==> config.mk <==
export PLATFORM = ihp-sg13g2
export DESIGN_NAME = mc_ctrl
export DESIGN_NICKNAME = d
export VERILOG_FILES = /design/src/rtl/mc_ctrl_pkg.sv /design/src/rtl/mc_decode.sv /design/src/rtl/mc_ctrl.sv
export SDC_FILE = /design/constraint.sdc
export NUM_CORES = 1
export LEC_CHECK = 0
export BUFFER_PORTS_ARGS = -buffer_cell sg13g2_buf_4
export CORE_AREA = 25 25 88 91
export CTS_CLUSTER_SIZE = 7
export DETAILED_ROUTE_END_ITERATION = 6
export DIE_AREA = 0 0 113 116
export GPL_TIMING_DRIVEN = 0
export PLACE_DENSITY = 0.55
export SYNTH_ARGS = -nofsm -noshare
export SYNTH_HDL_FRONTEND = slang
export SYNTH_SLANG_ARGS = --single-unit
==> constraint.sdc <==
create_clock -name clk -period 1.01 [get_ports clk]
set_input_delay 0.202 -clock clk [delete_from_list [all_inputs] [get_ports clk]]
set_output_delay 0.202 -clock clk [all_outputs]
set_load 0.01 [all_outputs]
==> src/rtl/mc_ctrl_pkg.sv <==
// mc_ctrl_pkg: shared encodings for the multi-cycle MIPS main controller.
// Holds FSM state codes, extender op codes (also used by the extender),
// ALU op / next-PC / write-data / destination-register select codes,
// opcode and funct constants, and the one-hot instruction class type.
package mc_ctrl_pkg;

  typedef enum logic [2:0] {
    S_FETCH  = 3'd0,
    S_DECODE = 3'd1,
    S_EXE    = 3'd2,
    S_MEM    = 3'd3,
    S_WB     = 3'd4
  } state_t;

  localparam logic [2:0] EXT_NONE     = 3'b000;
  localparam logic [2:0] EXT_ZERO     = 3'b001;
  localparam logic [2:0] EXT_SIGN     = 3'b010;
  localparam logic [2:0] EXT_SIGN_SL2 = 3'b011;
  localparam logic [2:0] EXT_LUI      = 3'b100;

  localparam logic [2:0] ALU_ADD = 3'b000;
  localparam logic [2:0] ALU_SUB = 3'b001;
  localparam logic [2:0] ALU_OR  = 3'b010;

  localparam logic [1:0] NPC_PC4    = 2'b00;
  localparam logic [1:0] NPC_BRANCH = 2'b01;
  localparam logic [1:0] NPC_JUMP   = 2'b10;
  localparam logic [1:0] NPC_RS     = 2'b11;

  localparam logic [1:0] WD_ALU = 2'b00;
  localparam logic [1:0] WD_MEM = 2'b01;
  localparam logic [1:0] WD_PC4 = 2'b10;

  localparam logic [1:0] RD_RT = 2'b00;
  localparam logic [1:0] RD_RD = 2'b01;
  localparam logic [1:0] RD_RA = 2'b10;

  localparam logic [5:0] OP_RTYPE = 6'b000000;
  localparam logic [5:0] OP_ORI   = 6'b001101;
  localparam logic [5:0] OP_LW    = 6'b100011;
  localparam logic [5:0] OP_SW    = 6'b101011;
  localparam logic [5:0] OP_BEQ   = 6'b000100;
  localparam logic [5:0] OP_LUI   = 6'b001111;
  localparam logic [5:0] OP_J     = 6'b000010;
  localparam logic [5:0] OP_JAL   = 6'b000011;

  localparam logic [5:0] FN_ADDU = 6'b100001;
  localparam logic [5:0] FN_SUBU = 6'b100011;
  localparam logic [5:0] FN_JR   = 6'b001000;

  // One-hot instruction class; all-zero means the encoding is a nop.
  typedef struct packed {
    logic addu;
    logic subu;
    logic jr;
    logic ori;
    logic lw;
    logic sw;
    logic beq;
    logic lui;
    logic j;
    logic jal;
  } iclass_t;

  function automatic logic [2:0] ext_op_of(input iclass_t c);
    logic [2:0] r;
    r = EXT_NONE;
    if (c.ori)              r = EXT_ZERO;
    if (c.lw || c.sw)       r = EXT_SIGN;
    if (c.beq)              r = EXT_SIGN_SL2;
    if (c.lui)              r = EXT_LUI;
    return r;
  endfunction

endpackage

==> src/rtl/mc_decode.sv <==
// mc_decode: combinational instruction classifier.
// Ports:
//   instr  in  32 : latched instruction word from the IR
//   cls    out    : one-hot instruction class (all zero = nop)
//   ext_op out 3  : immediate-extender op for this instruction
import mc_ctrl_pkg::*;

module mc_decode (
  input  logic [31:0] instr,
  output iclass_t     cls,
  output logic [2:0]  ext_op
);

  logic [5:0] op;
  logic [5:0] fn;
  logic       unused_fields;

  assign op = instr[31:26];
  assign fn = instr[5:0];
  // Register and immediate fields belong to the datapath, not the controller.
  assign unused_fields = ^instr[25:6];

  always_comb begin
    cls = '0;
    case (op)
      OP_RTYPE: begin
        cls.addu = (fn == FN_ADDU);
        cls.subu = (fn == FN_SUBU);
        cls.jr   = (fn == FN_JR);
      end
      OP_ORI: cls.ori = 1'b1;
      OP_LW:  cls.lw  = 1'b1;
      OP_SW:  cls.sw  = 1'b1;
      OP_BEQ: cls.beq = 1'b1;
      OP_LUI: cls.lui = 1'b1;
      OP_J:   cls.j   = 1'b1;
      OP_JAL: cls.jal = 1'b1;
      default: cls = '0;
    endcase
    ext_op = ext_op_of(cls);
  end

endmodule

==> src/rtl/mc_ctrl.sv <==
// mc_ctrl: multi-cycle main controller for the MIPS datapath.
// Sequences FETCH/DECODE/EXE/MEM/WB and drives write enables, mux selects,
// ALU op and extender op. Outputs are combinational from state and instr.
// Optional build macro: MC_CTRL_MEM_HS_EN -- FETCH and MEM wait for
// mem_ready; without it mem_ready is ignored and memory is single-cycle.
// Ports:
//   clk, reset (async, active-high)
//   instr[31:0], zero, mem_ready            : inputs
//   pc_we, ir_we, reg_we, mem_we, mem_req    : enables / request
//   ext_op[2:0], alu_op[2:0], alu_src_b      : extender / ALU controls
//   reg_dst[1:0], wd_sel[1:0], npc_sel[1:0]  : mux selects
//   instr_done                               : last cycle of an instruction
import mc_ctrl_pkg::*;

module mc_ctrl #(
  parameter logic [4:0] RA_IDX = 5'd31
) (
  input  logic        clk,
  input  logic        reset,
  input  logic [31:0] instr,
  input  logic        zero,
  input  logic        mem_ready,
  output logic        pc_we,
  output logic        ir_we,
  output logic        reg_we,
  output logic        mem_we,
  output logic        mem_req,
  output logic [2:0]  ext_op,
  output logic [2:0]  alu_op,
  output logic        alu_src_b,
  output logic [1:0]  reg_dst,
  output logic [1:0]  wd_sel,
  output logic [1:0]  npc_sel,
  output logic        instr_done
);

  state_t     state, state_nxt;
  iclass_t    cls;
  logic [2:0] dec_ext;
  logic       mem_ok;
  logic       is_nop;
  logic [4:0] unused_ra;

  // RA_IDX is applied by the register-file address mux on reg_dst=RD_RA.
  assign unused_ra = RA_IDX;

  mc_decode u_decode (
    .instr  (instr),
    .cls    (cls),
    .ext_op (dec_ext)
  );

`ifdef MC_CTRL_MEM_HS_EN
  assign mem_ok = mem_ready;
`else
  logic unused_mem_ready;
  assign unused_mem_ready = mem_ready;
  assign mem_ok = 1'b1;
`endif

  assign is_nop = (cls == '0);

  always_ff @(posedge clk or posedge reset) begin
    if (reset) state <= S_FETCH;
    else       state <= state_nxt;
  end

  always_comb begin
    state_nxt  = state;
    pc_we      = 1'b0;
    ir_we      = 1'b0;
    reg_we     = 1'b0;
    mem_we     = 1'b0;
    mem_req    = 1'b0;
    ext_op     = EXT_NONE;
    alu_op     = ALU_ADD;
    alu_src_b  = 1'b0;
    reg_dst    = RD_RT;
    wd_sel     = WD_ALU;
    npc_sel    = NPC_PC4;
    instr_done = 1'b0;

    case (state)
      S_FETCH: begin
        // instr is the previous IR value here, so nothing below looks at it.
        mem_req = 1'b1;
        ir_we   = mem_ok;
        pc_we   = mem_ok;
        if (mem_ok) state_nxt = S_DECODE;
      end
      S_DECODE: begin
        ext_op = dec_ext;
        if (cls.j) begin
          pc_we   = 1'b1;
          npc_sel = NPC_JUMP;
        end
        if (cls.jr) begin
          pc_we   = 1'b1;
          npc_sel = NPC_RS;
        end
        if (cls.jal) begin
          pc_we   = 1'b1;
          npc_sel = NPC_JUMP;
          reg_we  = 1'b1;
          reg_dst = RD_RA;
          wd_sel  = WD_PC4;
        end
        if (cls.j || cls.jr || cls.jal || is_nop) begin
          instr_done = 1'b1;
          state_nxt  = S_FETCH;
        end else begin
          state_nxt  = S_EXE;
        end
      end
      S_EXE: begin
        ext_op    = dec_ext;
        alu_src_b = cls.ori || cls.lui || cls.lw || cls.sw;
        if (cls.subu || cls.beq)     alu_op = ALU_SUB;
        else if (cls.ori || cls.lui) alu_op = ALU_OR;
        if (cls.beq) begin
          npc_sel    = NPC_BRANCH;
          pc_we      = zero;
          instr_done = 1'b1;
          state_nxt  = S_FETCH;
        end else if (cls.lw || cls.sw) begin
          state_nxt  = S_MEM;
        end else begin
          state_nxt  = S_WB;
        end
      end
      S_MEM: begin
        ext_op  = dec_ext;
        mem_req = 1'b1;
        if (cls.sw) begin
          mem_we     = mem_ok;
          instr_done = mem_ok;
          if (mem_ok) state_nxt = S_FETCH;
        end else begin
          if (mem_ok) state_nxt = S_WB;
        end
      end
      S_WB: begin
        ext_op     = dec_ext;
        reg_we     = 1'b1;
        instr_done = 1'b1;
        reg_dst    = (cls.addu || cls.subu) ? RD_RD : RD_RT;
        wd_sel     = cls.lw ? WD_MEM : WD_ALU;
        state_nxt  = S_FETCH;
      end
      default: state_nxt = S_FETCH;
    endcase

    // Reset overrides everything with side effects while it is held.
    if (reset) begin
      pc_we      = 1'b0;
      ir_we      = 1'b0;
      reg_we     = 1'b0;
      mem_we     = 1'b0;
      mem_req    = 1'b0;
      instr_done = 1'b0;
      ext_op     = EXT_NONE;
    end
  end

endmodule

==> ihp-sg13g2_excerpts/config.mk <==
# Some lines of ihp-sg13g2/config.mk
# A value set with ?= is a default, which the design's own settings replace.
export DONT_USE_CELLS += \
sg13g2_lgcp_1 \
sg13g2_sighold \
sg13g2_slgcp_1 \
sg13g2_dfrbp_2
export MIN_ROUTING_LAYER    ?= Metal2
export MAX_ROUTING_LAYER    ?= Metal5
==> ihp-sg13g2_excerpts/tech.lef <==
# Some lines of ihp-sg13g2/lef/sg13g2_tech.lef
LAYER Metal2
  TYPE ROUTING ;
  DIRECTION VERTICAL ;
  PITCH 0.48 ;
  WIDTH 0.20 ;
END Metal2
LAYER Metal3
  TYPE ROUTING ;
  DIRECTION HORIZONTAL ;
  PITCH 0.42 ;
  WIDTH 0.20 ;
END Metal3
LAYER Metal4
  TYPE ROUTING ;
  DIRECTION VERTICAL ;
  PITCH 0.48 ;
  WIDTH 0.20 ;
END Metal4
LAYER Metal5
  TYPE ROUTING ;
  DIRECTION HORIZONTAL ;
  PITCH 0.42 ;
  WIDTH 0.20 ;
END Metal5
# Some lines of ihp-sg13g2/lef/sg13g2_stdcell.lef
SITE CoreSite
  CLASS CORE ;
  SIZE 0.48 BY 3.78 ;
END CoreSite
==> ihp-sg13g2_excerpts/setRC.tcl <==
# Some lines of ihp-sg13g2/setRC.tcl
# kohm/um and pF/um, for estimates until the routed wires are extracted.
set_layer_rc -layer Metal2 -resistance 2.53519E-03 -capacitance 1.69121E-04
set_layer_rc -layer Metal3 -resistance 1.54329E-03 -capacitance 1.82832E-04
set_layer_rc -layer Metal4 -resistance 6.31424E-04 -capacitance 1.66454E-04
set_layer_rc -layer Metal5 -resistance 6.84051E-04 -capacitance 8.57431E-05
set_wire_rc -signal -resistance 2.07259E-03 -capacitance 1.73072E-04
set_wire_rc -clock -resistance 2.48603E-03 -capacitance 1.44812E-04
==> ihp-sg13g2_excerpts/cells.lib <==
/* Parts of the Liberty data used for synthesis and timing (excerpt, values as in the source).
   Cells: for some kinds of gate, the type with the most instances after synthesis (run 1). It also
   covers part of the worst setup path after layout (run 1). Some of that path's arcs have their
   delay table, in full. Everything else is left out. */
/* ihp-sg13g2/lib/sg13g2_stdcell_typ_1p20V_25C.lib */
library (sg13g2_stdcell_typ_1p20V_25C) {
  delay_model : table_lookup;
  capacitive_load_unit (1,pf);
  leakage_power_unit : "1pW";
  time_unit : "1ns";
  voltage_unit : "1V";
  input_threshold_pct_fall : 50;
  input_threshold_pct_rise : 50;
  nom_temperature : 25;
  nom_voltage : 1.2;
  output_threshold_pct_fall : 50;
  output_threshold_pct_rise : 50;
  slew_lower_threshold_pct_fall : 20;
  slew_lower_threshold_pct_rise : 20;
  slew_upper_threshold_pct_fall : 80;
  slew_upper_threshold_pct_rise : 80;
  operating_conditions (sg13g2_stdcell_typ_1p20V_25C) {
    process : 1;
    temperature : 25;
    voltage : 1.2;
  }
  lu_table_template (TIMING_DELAY_7x7ds1) {
    variable_1 : input_net_transition;
    variable_2 : total_output_net_capacitance;
  }
  cell (sg13g2_a21oi_1) {
    area : 9.072;
    cell_leakage_power : 114.477;
    pin (Y) {
      direction : "output";
      function : "!((A1*A2)+B1)";
      max_capacitance : 0.3;
    }
    pin (A1) {
      direction : "input";
      capacitance : 0.00301392;
    }
    pin (A2) {
      direction : "input";
      capacitance : 0.00304949;
    }
    pin (B1) {
      direction : "input";
      capacitance : 0.00287829;
    }
  }
  cell (sg13g2_buf_8) {
    area : 23.5872;
    pin (X) {
      direction : "output";
      function : "A";
      max_capacitance : 2.4;
      timing () {
        related_pin : "A";
        timing_sense : positive_unate;
        timing_type : combinational;
        cell_fall (TIMING_DELAY_7x7ds1) {
          index_1 ("0.0186, 0.0966, 0.174, 0.3294, 0.6408, 1.263, 2.5074");
          index_2 ("0.001, 0.1872, 0.312, 0.5184, 0.864, 1.44, 2.4");
          values ( \
            "0.0630408, 0.128584, 0.164302, 0.222447, 0.319423, 0.480942, 0.749679", \
            "0.100198, 0.166951, 0.202729, 0.260967, 0.357986, 0.519298, 0.787991", \
            "0.124937, 0.193854, 0.229647, 0.287936, 0.384826, 0.546217, 0.814808", \
            "0.160674, 0.234479, 0.270332, 0.328381, 0.425315, 0.58644, 0.855168", \
            "0.209615, 0.292884, 0.329405, 0.386781, 0.483137, 0.643491, 0.912004", \
            "0.270826, 0.368124, 0.405768, 0.465241, 0.5607, 0.720198, 0.98756", \
            "0.347584, 0.465706, 0.509064, 0.569767, 0.666411, 0.82741, 1.09411" \
          );
        }
      }
    }
    pin (A) {
      direction : "input";
      capacitance : 0.00856578;
    }
  }
  cell (sg13g2_dfrbpq_2) {
    area : 50.8032;
    pin (Q) {
      direction : "output";
      function : "IQ";
      max_capacitance : 0.6;
      timing () {
        related_pin : "CLK";
        timing_sense : non_unate;
        timing_type : rising_edge;
        cell_fall (TIMING_DELAY_7x7ds1) {
          index_1 ("0.0186, 0.0966, 0.174, 0.3294, 0.6408, 1.263, 2.5074");
          index_2 ("0.001, 0.0468, 0.078, 0.1296, 0.216, 0.36, 0.6");
          values ( \
            "0.166796, 0.229169, 0.264228, 0.321604, 0.417295, 0.576601, 0.841756", \
            "0.204373, 0.266674, 0.301771, 0.359087, 0.454836, 0.614001, 0.879566", \
            "0.229688, 0.291984, 0.327085, 0.384473, 0.480137, 0.639458, 0.904642", \
            "0.266348, 0.328652, 0.363775, 0.42114, 0.516847, 0.676008, 0.941281", \
            "0.317347, 0.379652, 0.414753, 0.472102, 0.567793, 0.727, 0.992259", \
            "0.386113, 0.448498, 0.483598, 0.540978, 0.636648, 0.795895, 1.06114", \
            "0.47277, 0.535037, 0.570129, 0.627507, 0.723248, 0.882508, 1.14765" \
          );
        }
      }
    }
    pin (CLK) {
      direction : "input";
      capacitance : 0.00277906;
    }
    pin (D) {
      direction : "input";
      capacitance : 0.00142328;
    }
    pin (RESET_B) {
      direction : "input";
      capacitance : 0.00513072;
    }
    ff (IQ,IQN) {
      clear : "RESET_B'";
      clocked_on : "CLK";
      next_state : "D";
    }
  }
  cell (sg13g2_inv_1) {
    area : 5.4432;
    cell_leakage_power : 63.0032;
    pin (Y) {
      direction : "output";
      function : "!(A)";
      max_capacitance : 0.3;
    }
    pin (A) {
      direction : "input";
      capacitance : 0.00286745;
    }
  }
  cell (sg13g2_nand4_1) {
    area : 10.8864;
    cell_leakage_power : 91.5718;
    pin (Y) {
      direction : "output";
      function : "!(A*B*C*D)";
      max_capacitance : 0.3;
    }
    pin (A) {
      direction : "input";
      capacitance : 0.00287103;
    }
    pin (B) {
      direction : "input";
      capacitance : 0.00301034;
    }
    pin (C) {
      direction : "input";
      capacitance : 0.00302907;
    }
    pin (D) {
      direction : "input";
      capacitance : 0.00299934;
    }
  }
  cell (sg13g2_nor2_1) {
    area : 7.2576;
    cell_leakage_power : 82.9235;
    pin (Y) {
      direction : "output";
      function : "!(A+B)";
      max_capacitance : 0.3;
    }
    pin (A) {
      direction : "input";
      capacitance : 0.00304068;
    }
    pin (B) {
      direction : "input";
      capacitance : 0.00291906;
    }
  }
  cell (sg13g2_o21ai_1) {
    area : 9.072;
    cell_leakage_power : 126.64;
    pin (Y) {
      direction : "output";
      function : "!((A1+A2)*B1)";
      max_capacitance : 0.3;
    }
    pin (A1) {
      direction : "input";
      capacitance : 0.00337155;
    }
    pin (A2) {
      direction : "input";
      capacitance : 0.0033406;
    }
    pin (B1) {
      direction : "input";
      capacitance : 0.00320963;
    }
  }
}
[Use of the excerpt's cells after synthesis (run 1)]
Cells by type
  nor2_1: number 12, area 87.1 um2
  o21ai_1: number 7, area 63.5 um2
  inv_1: number 7, area 38.1 um2
  nand4_1: number 6, area 65.3 um2
  a21oi_1: number 6, area 54.4 um2
  other types (18): number 41, area 529.8 um2
  total: number 79, area 838.3 um2

[Slew, load and delay along the final worst setup path (run 1)]
Extracted parasitics: loads include the wires, and delays are computed at the effective capacitance, not at the whole load.
Launch
  path type: reg-to-output
  launch clock arrival: 0.1396 ns
Arcs
  dfrbpq_2: pins CLK->Q, edge in and out rise->fall, input wire delay 0.0000 ns, slew at the input 0.0331 ns, fanout 2, load capacitance 0.0257 pF, arc delay 0.2070 ns, arrival at the output 0.3465 ns
  buf_16: pins A->X, edge in and out fall->fall, input wire delay 0.0006 ns, slew at the input 0.0519 ns, fanout 5, load capacitance 0.0310 pF, arc delay 0.0843 ns, arrival at the output 0.4314 ns
  buf_8: pins A->X, edge in and out fall->fall, input wire delay 0.0004 ns, slew at the input 0.0227 ns, fanout 2, load capacitance 0.0143 pF, arc delay 0.0696 ns, arrival at the output 0.5014 ns
  nor3_2: pins A->Y, edge in and out fall->rise, input wire delay 0.0003 ns, slew at the input 0.0210 ns, fanout 2, load capacitance 0.0107 pF, arc delay 0.1137 ns, arrival at the output 0.6154 ns
  nand4_1: pins A->Y, edge in and out rise->fall, input wire delay 0.0001 ns, slew at the input 0.1038 ns, fanout 1, load capacitance 0.0106 pF, arc delay 0.1657 ns, arrival at the output 0.7812 ns
  a21oi_1: pins A1->Y, edge in and out fall->rise, input wire delay 0.0002 ns, slew at the input 0.1541 ns, fanout 1, load capacitance 0.0070 pF, arc delay 0.1228 ns, arrival at the output 0.9042 ns
  buf_4: pins A->X, edge in and out rise->rise, input wire delay 0.0001 ns, slew at the input 0.0860 ns, fanout 1, load capacitance 0.0137 pF, arc delay 0.1174 ns, arrival at the output 1.0217 ns
End of the path
  data arrival time: 1.0219 ns
  required time: 0.8080 ns
  path slack: -0.2139 ns

==> summary.txt, run 1 <==
status = complete, but fails checks
violated checks = negative setup slack
wire length on Metal3 = 1.541 mm
sequential power share = 0.261
RePlAce Congestion = 0.5381
initial antenna violation count = 0
Clock transition at path regs = 0.03 ns
CORE AREA = 4010 um^2
Metal2 WL = 2.143 mm
pin count of the biggest net entering global routing = 9
critical path capture point type = primary output
switch share = 0.3399
worst slew pin tran = 0.1567 ns
CP arrival = 1.02 ns
leakage = 147.1 nW
1st-iter DRT viols = 61
Clock Latency Late Sink = 0.14 ns
relative slew slack = 0.9375
CTS Sinks = 3
CTS tree = done
GRT Total Usage = 0.03937
distinct cell type count after synthesis = 23
worst ir drop on vdd = 2.195 mV
Die H = 116 um
# port buffers = 32
die width = 113 um
Synth Register Bits = 3
Placement Rows = 17
CTS buffer count = 3
max FFs per register = 3
drt pass-1 iters = 4
final antenna-violating net count = 0
unrepaired setup endpoints after global routing = yes
Worst Hold Class = input pin to flop
max-fanout violation count = 0
Max Cap Viol = 0
register area share after synthesis = 0.1753
most frequent cells in the layout = 23 x buf_4, 21 x buf_1, 15 x buf_8, 11 x buf_2, 9 x nor2_2
largest registers = state: 3 flops
number of global-route vias before repair = 773
Die Footprint = 13110 um^2
H-tree levels = 1
Largest Register = state
highest routed metal layer = Metal5
Crit Path Max Fanout = 5
sw power = 0.2818 mW
post-route setup TNS = -1.953 ns
final hold vios = 0
Layout Nets = 185
share of layout cells above drive strength 1 = 0.5541
Netlist Area Pre-Place = 838.3 um^2
Max Clk Rate = 0.8170 GHz
clock buffer depth = 2
Tap Count = 0
Power Density = 410.6 nW/um^2
antenna cells = 0
drt drc = 0
vias post-DR = 793
Crit Path Class = flop to primary output
Slew Limit Fails = 0
final worst setup slack = -0.2139 ns
Vias/cell = 5.358
Setup-failing EPs final = 17
Worst Skew = 0.004092 ns
Filler cells = 241
total grt overflow = 0
most common cell after layout, fill and taps aside = buf_4
Root Driver = buf_2
Finished Core Util = 0.5036
global-route wire length before repair = 5.594 mm
Final period util = 1.212
critical path required time = 0.81 ns
Metal4 wire len = 104 um
combinational power share = 0.614
I/O pins = 55
P_int = 0.5473 mW
initial core utilization = 0.2090
syn_nets = 115
crit path launch type = flop
clock share of power = 0.124
HPWL after DPL = 2.536 mm
Yosys warning count = 1
WL per Instance = 25.61 um
Final min period = 1.224 ns
Area Overhead vs Synth = 140.9%
cells after synthesis = 79
WL final = 3.790 mm
Syn Area/Cell = 10.61 um^2
[routing by layer]
| layer | track usage | vias up |
|---|---|---|
| Metal2 | 0.1044 | 357 |
| Metal4 | 0.003165 | 2 |
| Metal5 | 0 | - |
| Metal3 | 0.05515 | 25 |
| Metal1 | - | 409 |
[metrics by stage]
step | worst slack [ns] | instances | area [um^2] | total power, mW | hold WS, ns
2_1_floorplan | 0.01811 | 79 | 838.3 | 0.3806 | 0.3480
3_3_place_gp | -0.2763 | 111 | 1303 | 0.5098 | 0.3734
3_5_place_dp | -0.2938 | 115 | 1332 | 0.5262 | 0.3409
4_1_cts | -0.1550 | 148 | 1945 | 0.7954 | 0.3162
5_1_grt | -0.2688 | 148 | 2019 | 0.8776 | 0.3445
6_report | -0.2139 | 148 | 2019 | 0.8292 | 0.3226
[cells in the mapped netlist (all sizes together)]
library cell | instances | area, um^2
a21oi | 7 | 68.95
nand2b | 1 | 9.072
nor2 | 13 | 97.98
inv | 7 | 38.10
or2 | 3 | 27.22
nand2 | 6 | 43.55
nand4 | 6 | 65.32
o21ai | 7 | 63.50
nor2b | 2 | 18.14
xnor2 | 1 | 14.52
nor3 | 6 | 54.43
a21o | 1 | 12.70
buf | 6 | 61.69
dfrbpq | 3 | 147.0
nor4 | 3 | 54.43
tielo | 1 | 7.258
nand3 | 3 | 27.22
and2 | 3 | 27.22
[area by class of cell]
cell class	instances	area (um^2)	area share
Sequential cell	3	152.4	0.07547
Tie cell	1	7.258	0.003594
Multi-Input combinational cell	62	693.1	0.3432
Inverter	7	39.92	0.01977
Clock inverter	1	5.443	0.002695
Clock buffer	3	27.22	0.01348
Buffer	4	32.66	0.01617
Timing Repair Buffer	67	1061	0.5256
[timing repair]
| item | 4_1_cts | 5_1_grt |
|---|---|---|
| hold buffers | 0 | 0 |
| pin swaps | 27 | 11 |
| cloned | 0 | 0 |
| gates resized for setup | 53 | 11 |
| endpoints found under the setup margin | 18 | 19 |
| setup buffers | 31 | 2 |
[path summary, 6_finish.rpt]
| path | end | cells past startpoint | slack [ns] | from |
|---|---|---|---|---|
| max | instr_done | 6 | -0.21 | state[1]$_DFF_PP0_ |
| min reg2reg | state[2]$_DFF_PP0_ | 3 | 0.41 | state[0]$_DFF_PP0_ |
| min | state[2]$_DFF_PP0_ | 4 | 0.32 | instr[29] |
| min in group asynchronous | state[1]$_DFF_PP0_ | 2 | 0.36 | reset |
| max reg2reg | state[1]$_DFF_PP0_ | 12 | -0.18 | state[1]$_DFF_PP0_ |
| max in group asynchronous | state[0]$_DFF_PP0_ | 2 | 0.63 | reset |
[power by group through the flow]
stage	clock network [mW]	logic [mW]	registers [mW]
2_1_floorplan	0	0.180	0.201
3_3_place_gp	0	0.308	0.202
3_5_place_dp	0	0.322	0.204
4_1_cts	0.103	0.476	0.216
5_1_grt	0.114	0.544	0.220
6_report	0.103	0.510	0.217
[critical path: stages, from the launching register on]
cell and delay, ns:
dfrbpq_2 0.21, buf_16 0.08, buf_8 0.07, nor3_2 0.11
nand4_1 0.17, a21oi_1 0.12, buf_4 0.12
[logic make-up (layout without fill, tap and decap cells)]
| family | count (synthesis) | count (layout) | synth area share |
|---|---|---|---|
| DFF | 3 | 3 | 0.1753 |
| AOI/OAI and AO/OA | 15 | 15 | 0.1732 |
| other | 1 | 1 | 0.008658 |
| and+or+nand+nor | 46 | 46 | 0.5065 |
| buffers and inverters | 13 | 82 | 0.1190 |
| xor gates and xnor gates | 1 | 1 | 0.01732 |
No activity file was read; power rests on OpenSTA's default activity.
==> inputs of run 2 (changes only) <==
Settings changed: BUFFER_PORTS_ARGS -buffer_cell sg13g2_buf_4 to default, DONT_BUFFER_PORTS from default to 1, PLACE_DENSITY 0.55 to 0.39.
==> summary.txt, run 2 (synthesis results as in run 1) <==
Crit Path Class = flop to primary output
WL final = 3.061 mm (-19%)
initial antenna violation count = 0 (unchanged)
final antenna-violating net count = 0 (unchanged)
worst setup path start = state[1]$_DFF_PP0_
final hold vios = 0 (unchanged)
violated checks = negative setup slack
worst-path cell chain = buf_8, nor2_2, nand3_1, buf_2, a21oi_2, a21oi_2, nor2_2
Vias/cell = 5.577 (+4.1%)
Clock Latency Late Sink = 0.13 ns (about the same)
worst slew pin tran = 0.2143 ns (+0.05760 ns)
I/O pins = 55 (unchanged)
most common cell after layout, fill and taps aside = buf_1
critical path required time = 0.81 ns (about the same)
CTS buffer count = 3 (unchanged)
leakage = 175.0 nW (+19%)
antenna cells = 0 (unchanged)
drt pass-1 iters = 4 (unchanged)
Worst Hold Class = input pin to async pin
slowest stage delay, CP = 0.19 ns (-0.02 ns)
total grt overflow = 0 (unchanged)
# port buffers = 0 (-100%)
CORE AREA = 4010 um^2 (unchanged)
crit path launch type = flop
Die H = 116 um (unchanged)
pin count of the biggest net entering global routing = 9 (unchanged)
cts hold-fix bufs = 0 (unchanged)
Area Overhead vs Synth = 47.19%
status = complete, but fails checks
H-tree levels = 1 (unchanged)
Clock transition at path regs = 0.03 ns (about the same)
CP arrival = 0.88 ns (-0.14 ns)
most frequent cells in the layout = 22 x buf_1, 10 x buf_2, 9 x nor2_2, 7 x inv_1, 7 x o21ai_1
WL per Instance = 27.58 um (+7.7%)
1st-iter DRT viols = 40 (-34%)
initial core utilization = 0.2090 (unchanged)
Finished Cell Area = 1234 um^2 (-39%)
unrepaired setup endpoints after global routing = yes
critical path capture point type = primary output
HPWL after DPL = 2.317 mm (-8.6%)
relative slew slack = 0.9145 (-0.02297)
Worst path slowest cell = dfrbpq_2
clock buffer depth = 2 (unchanged)
vias post-DR = 619 (-22%)
global-route wire length before repair = 4.615 mm (-18%)
GRT Total Usage = 0.03272 (-0.006654)
Max Cap Viol = 0 (unchanged)
dpl cell area = 867.3 um^2 (-35%)
share of layout cells above drive strength 1 = 0.3964 (-0.1577)
Final period util = 1.073 (-0.1389)
Slew Limit Fails = 0 (unchanged)
Power Density = 545.3 nW/um^2 (+33%)
Largest Register = state
Die Footprint = 13110 um^2 (unchanged)
die width = 113 um (unchanged)
Tap Count = 0 (unchanged)
max-fanout violation count = 0 (unchanged)
Worst Skew = 0.0004575 ns (-0.003635 ns)
Layout Nets = 148 (-20%)
Filler cells = 295 (+22%)
Root Driver = buf_2
Setup-failing EPs final = 11 (-6)
CTS tree = done
max FFs per register = 3 (unchanged)
Worst R2R Path Depth = 10 (-2)
Finished Core Util = 0.3077 (-0.1959)
worst r2r src = state[1]$_DFF_PP0_
CTS Sinks = 3 (unchanged)
drt drc = 0 (unchanged)
worst ir drop on vdd = 2.527 mV (+15%)
Max Clk Rate = 0.9228 GHz (+13%)
number of global-route vias before repair = 658 (-15%)
RePlAce Congestion = 0.5399 (+0.33%)
final worst setup slack = -0.07361 ns (+0.1403 ns)
Final min period = 1.084 ns (-0.1403 ns)
Crit Path Max Fanout = 7 (+2)
largest registers = state: 3 flops
Placement Rows = 17 (unchanged)
-- run 2: cell count changes in the layout (fill, tap and decap cells not counted), moves of 2 or more --
| cell | delta |
|---|---|
| a21oi_1 | -2 |
| a21oi_2 | +2 |
| buf_16 | -4 |
| buf_4 | -20 |
| buf_8 | -13 |
| nand2_1 | +2 |
| nand2_2 | -2 |
| nor3_1 | +2 |
| nor3_2 | -2 |
-- run 2: per-layer routing --
layer | vias to the layer above | wire length, um | part of all wire | track usage
Metal2 | 266 | 1559 | 0.51 | 0.07806
Metal4 | 2 | 120 | 0.039 | 0
Metal3 | 20 | 1376 | 0.45 | 0.05487
Metal1 | 331 | - | - | -
Metal5 | - | 4 | 0.0013 | 0
-- run 2: final cells by class --
cell class | count | area (um^2) | share of cell area
buffer | 4 | 34.47 | 0.02794
clock buffer | 3 | 27.22 | 0.02206
clock inverter | 1 | 5.443 | 0.004412
inverter | 7 | 39.92 | 0.03235
multi-input combinational | 62 | 687.7 | 0.5574
sequential | 3 | 152.4 | 0.1235
tie | 1 | 7.258 | 0.005882
timing repair buffer | 30 | 279.4 | 0.2265
-- run 2: through the flow --
stage	worst slack, ns	cells	hold slack, ns	total power, mW	TNS, ns
floorplan	0.01811	79	0.3480	0.3806	0
detailed placement	-0.2180	83	0.3756	0.4281	-1.865
global route	-0.1615	111	0.2786	0.7247	-1.372
global placement	-0.1994	79	0.3715	0.4188	-1.068
CTS	-0.08754	110	0.2453	0.6783	-0.3784
finish	-0.07361	111	0.2638	0.6728	-0.4783
-- run 2: worst paths after layout --
path	end	slack, ns
worst max-delay path	pc_we	-0.07
worst min-delay path	state[1]$_DFF_PP0_	0.26
worst max register to register	state[1]$_DFF_PP0_	-0.06
worst min register to register	state[2]$_DFF_PP0_	0.40
max in group asynchronous	state[0]$_DFF_PP0_	0.73
min in group clk	state[2]$_DFF_PP0_	0.27
-- run 2: where the power goes --
part,internal (mW),switching [mW],total [mW]
Combinational,0.177,0.186,0.363
Clock,0.0607,0.0345,0.0954
Sequential,0.200,0.0147,0.214
-- run 2: repair_timing --
action,CTS,global route
pin swaps,14,8
cloned,0,0
setup buffers,25,2
setup endpoints to repair,18,17
gates resized for setup,37,2
-- run 2: critical path, delay by kind of cell, from the launching register on --
kind | cells | cell delay (ns)
and+or+nand+nor | 3 | 0.21
buffers and inverters | 2 | 0.19
DFF | 1 | 0.19
AOI/OAI and AO/OA | 2 | 0.16
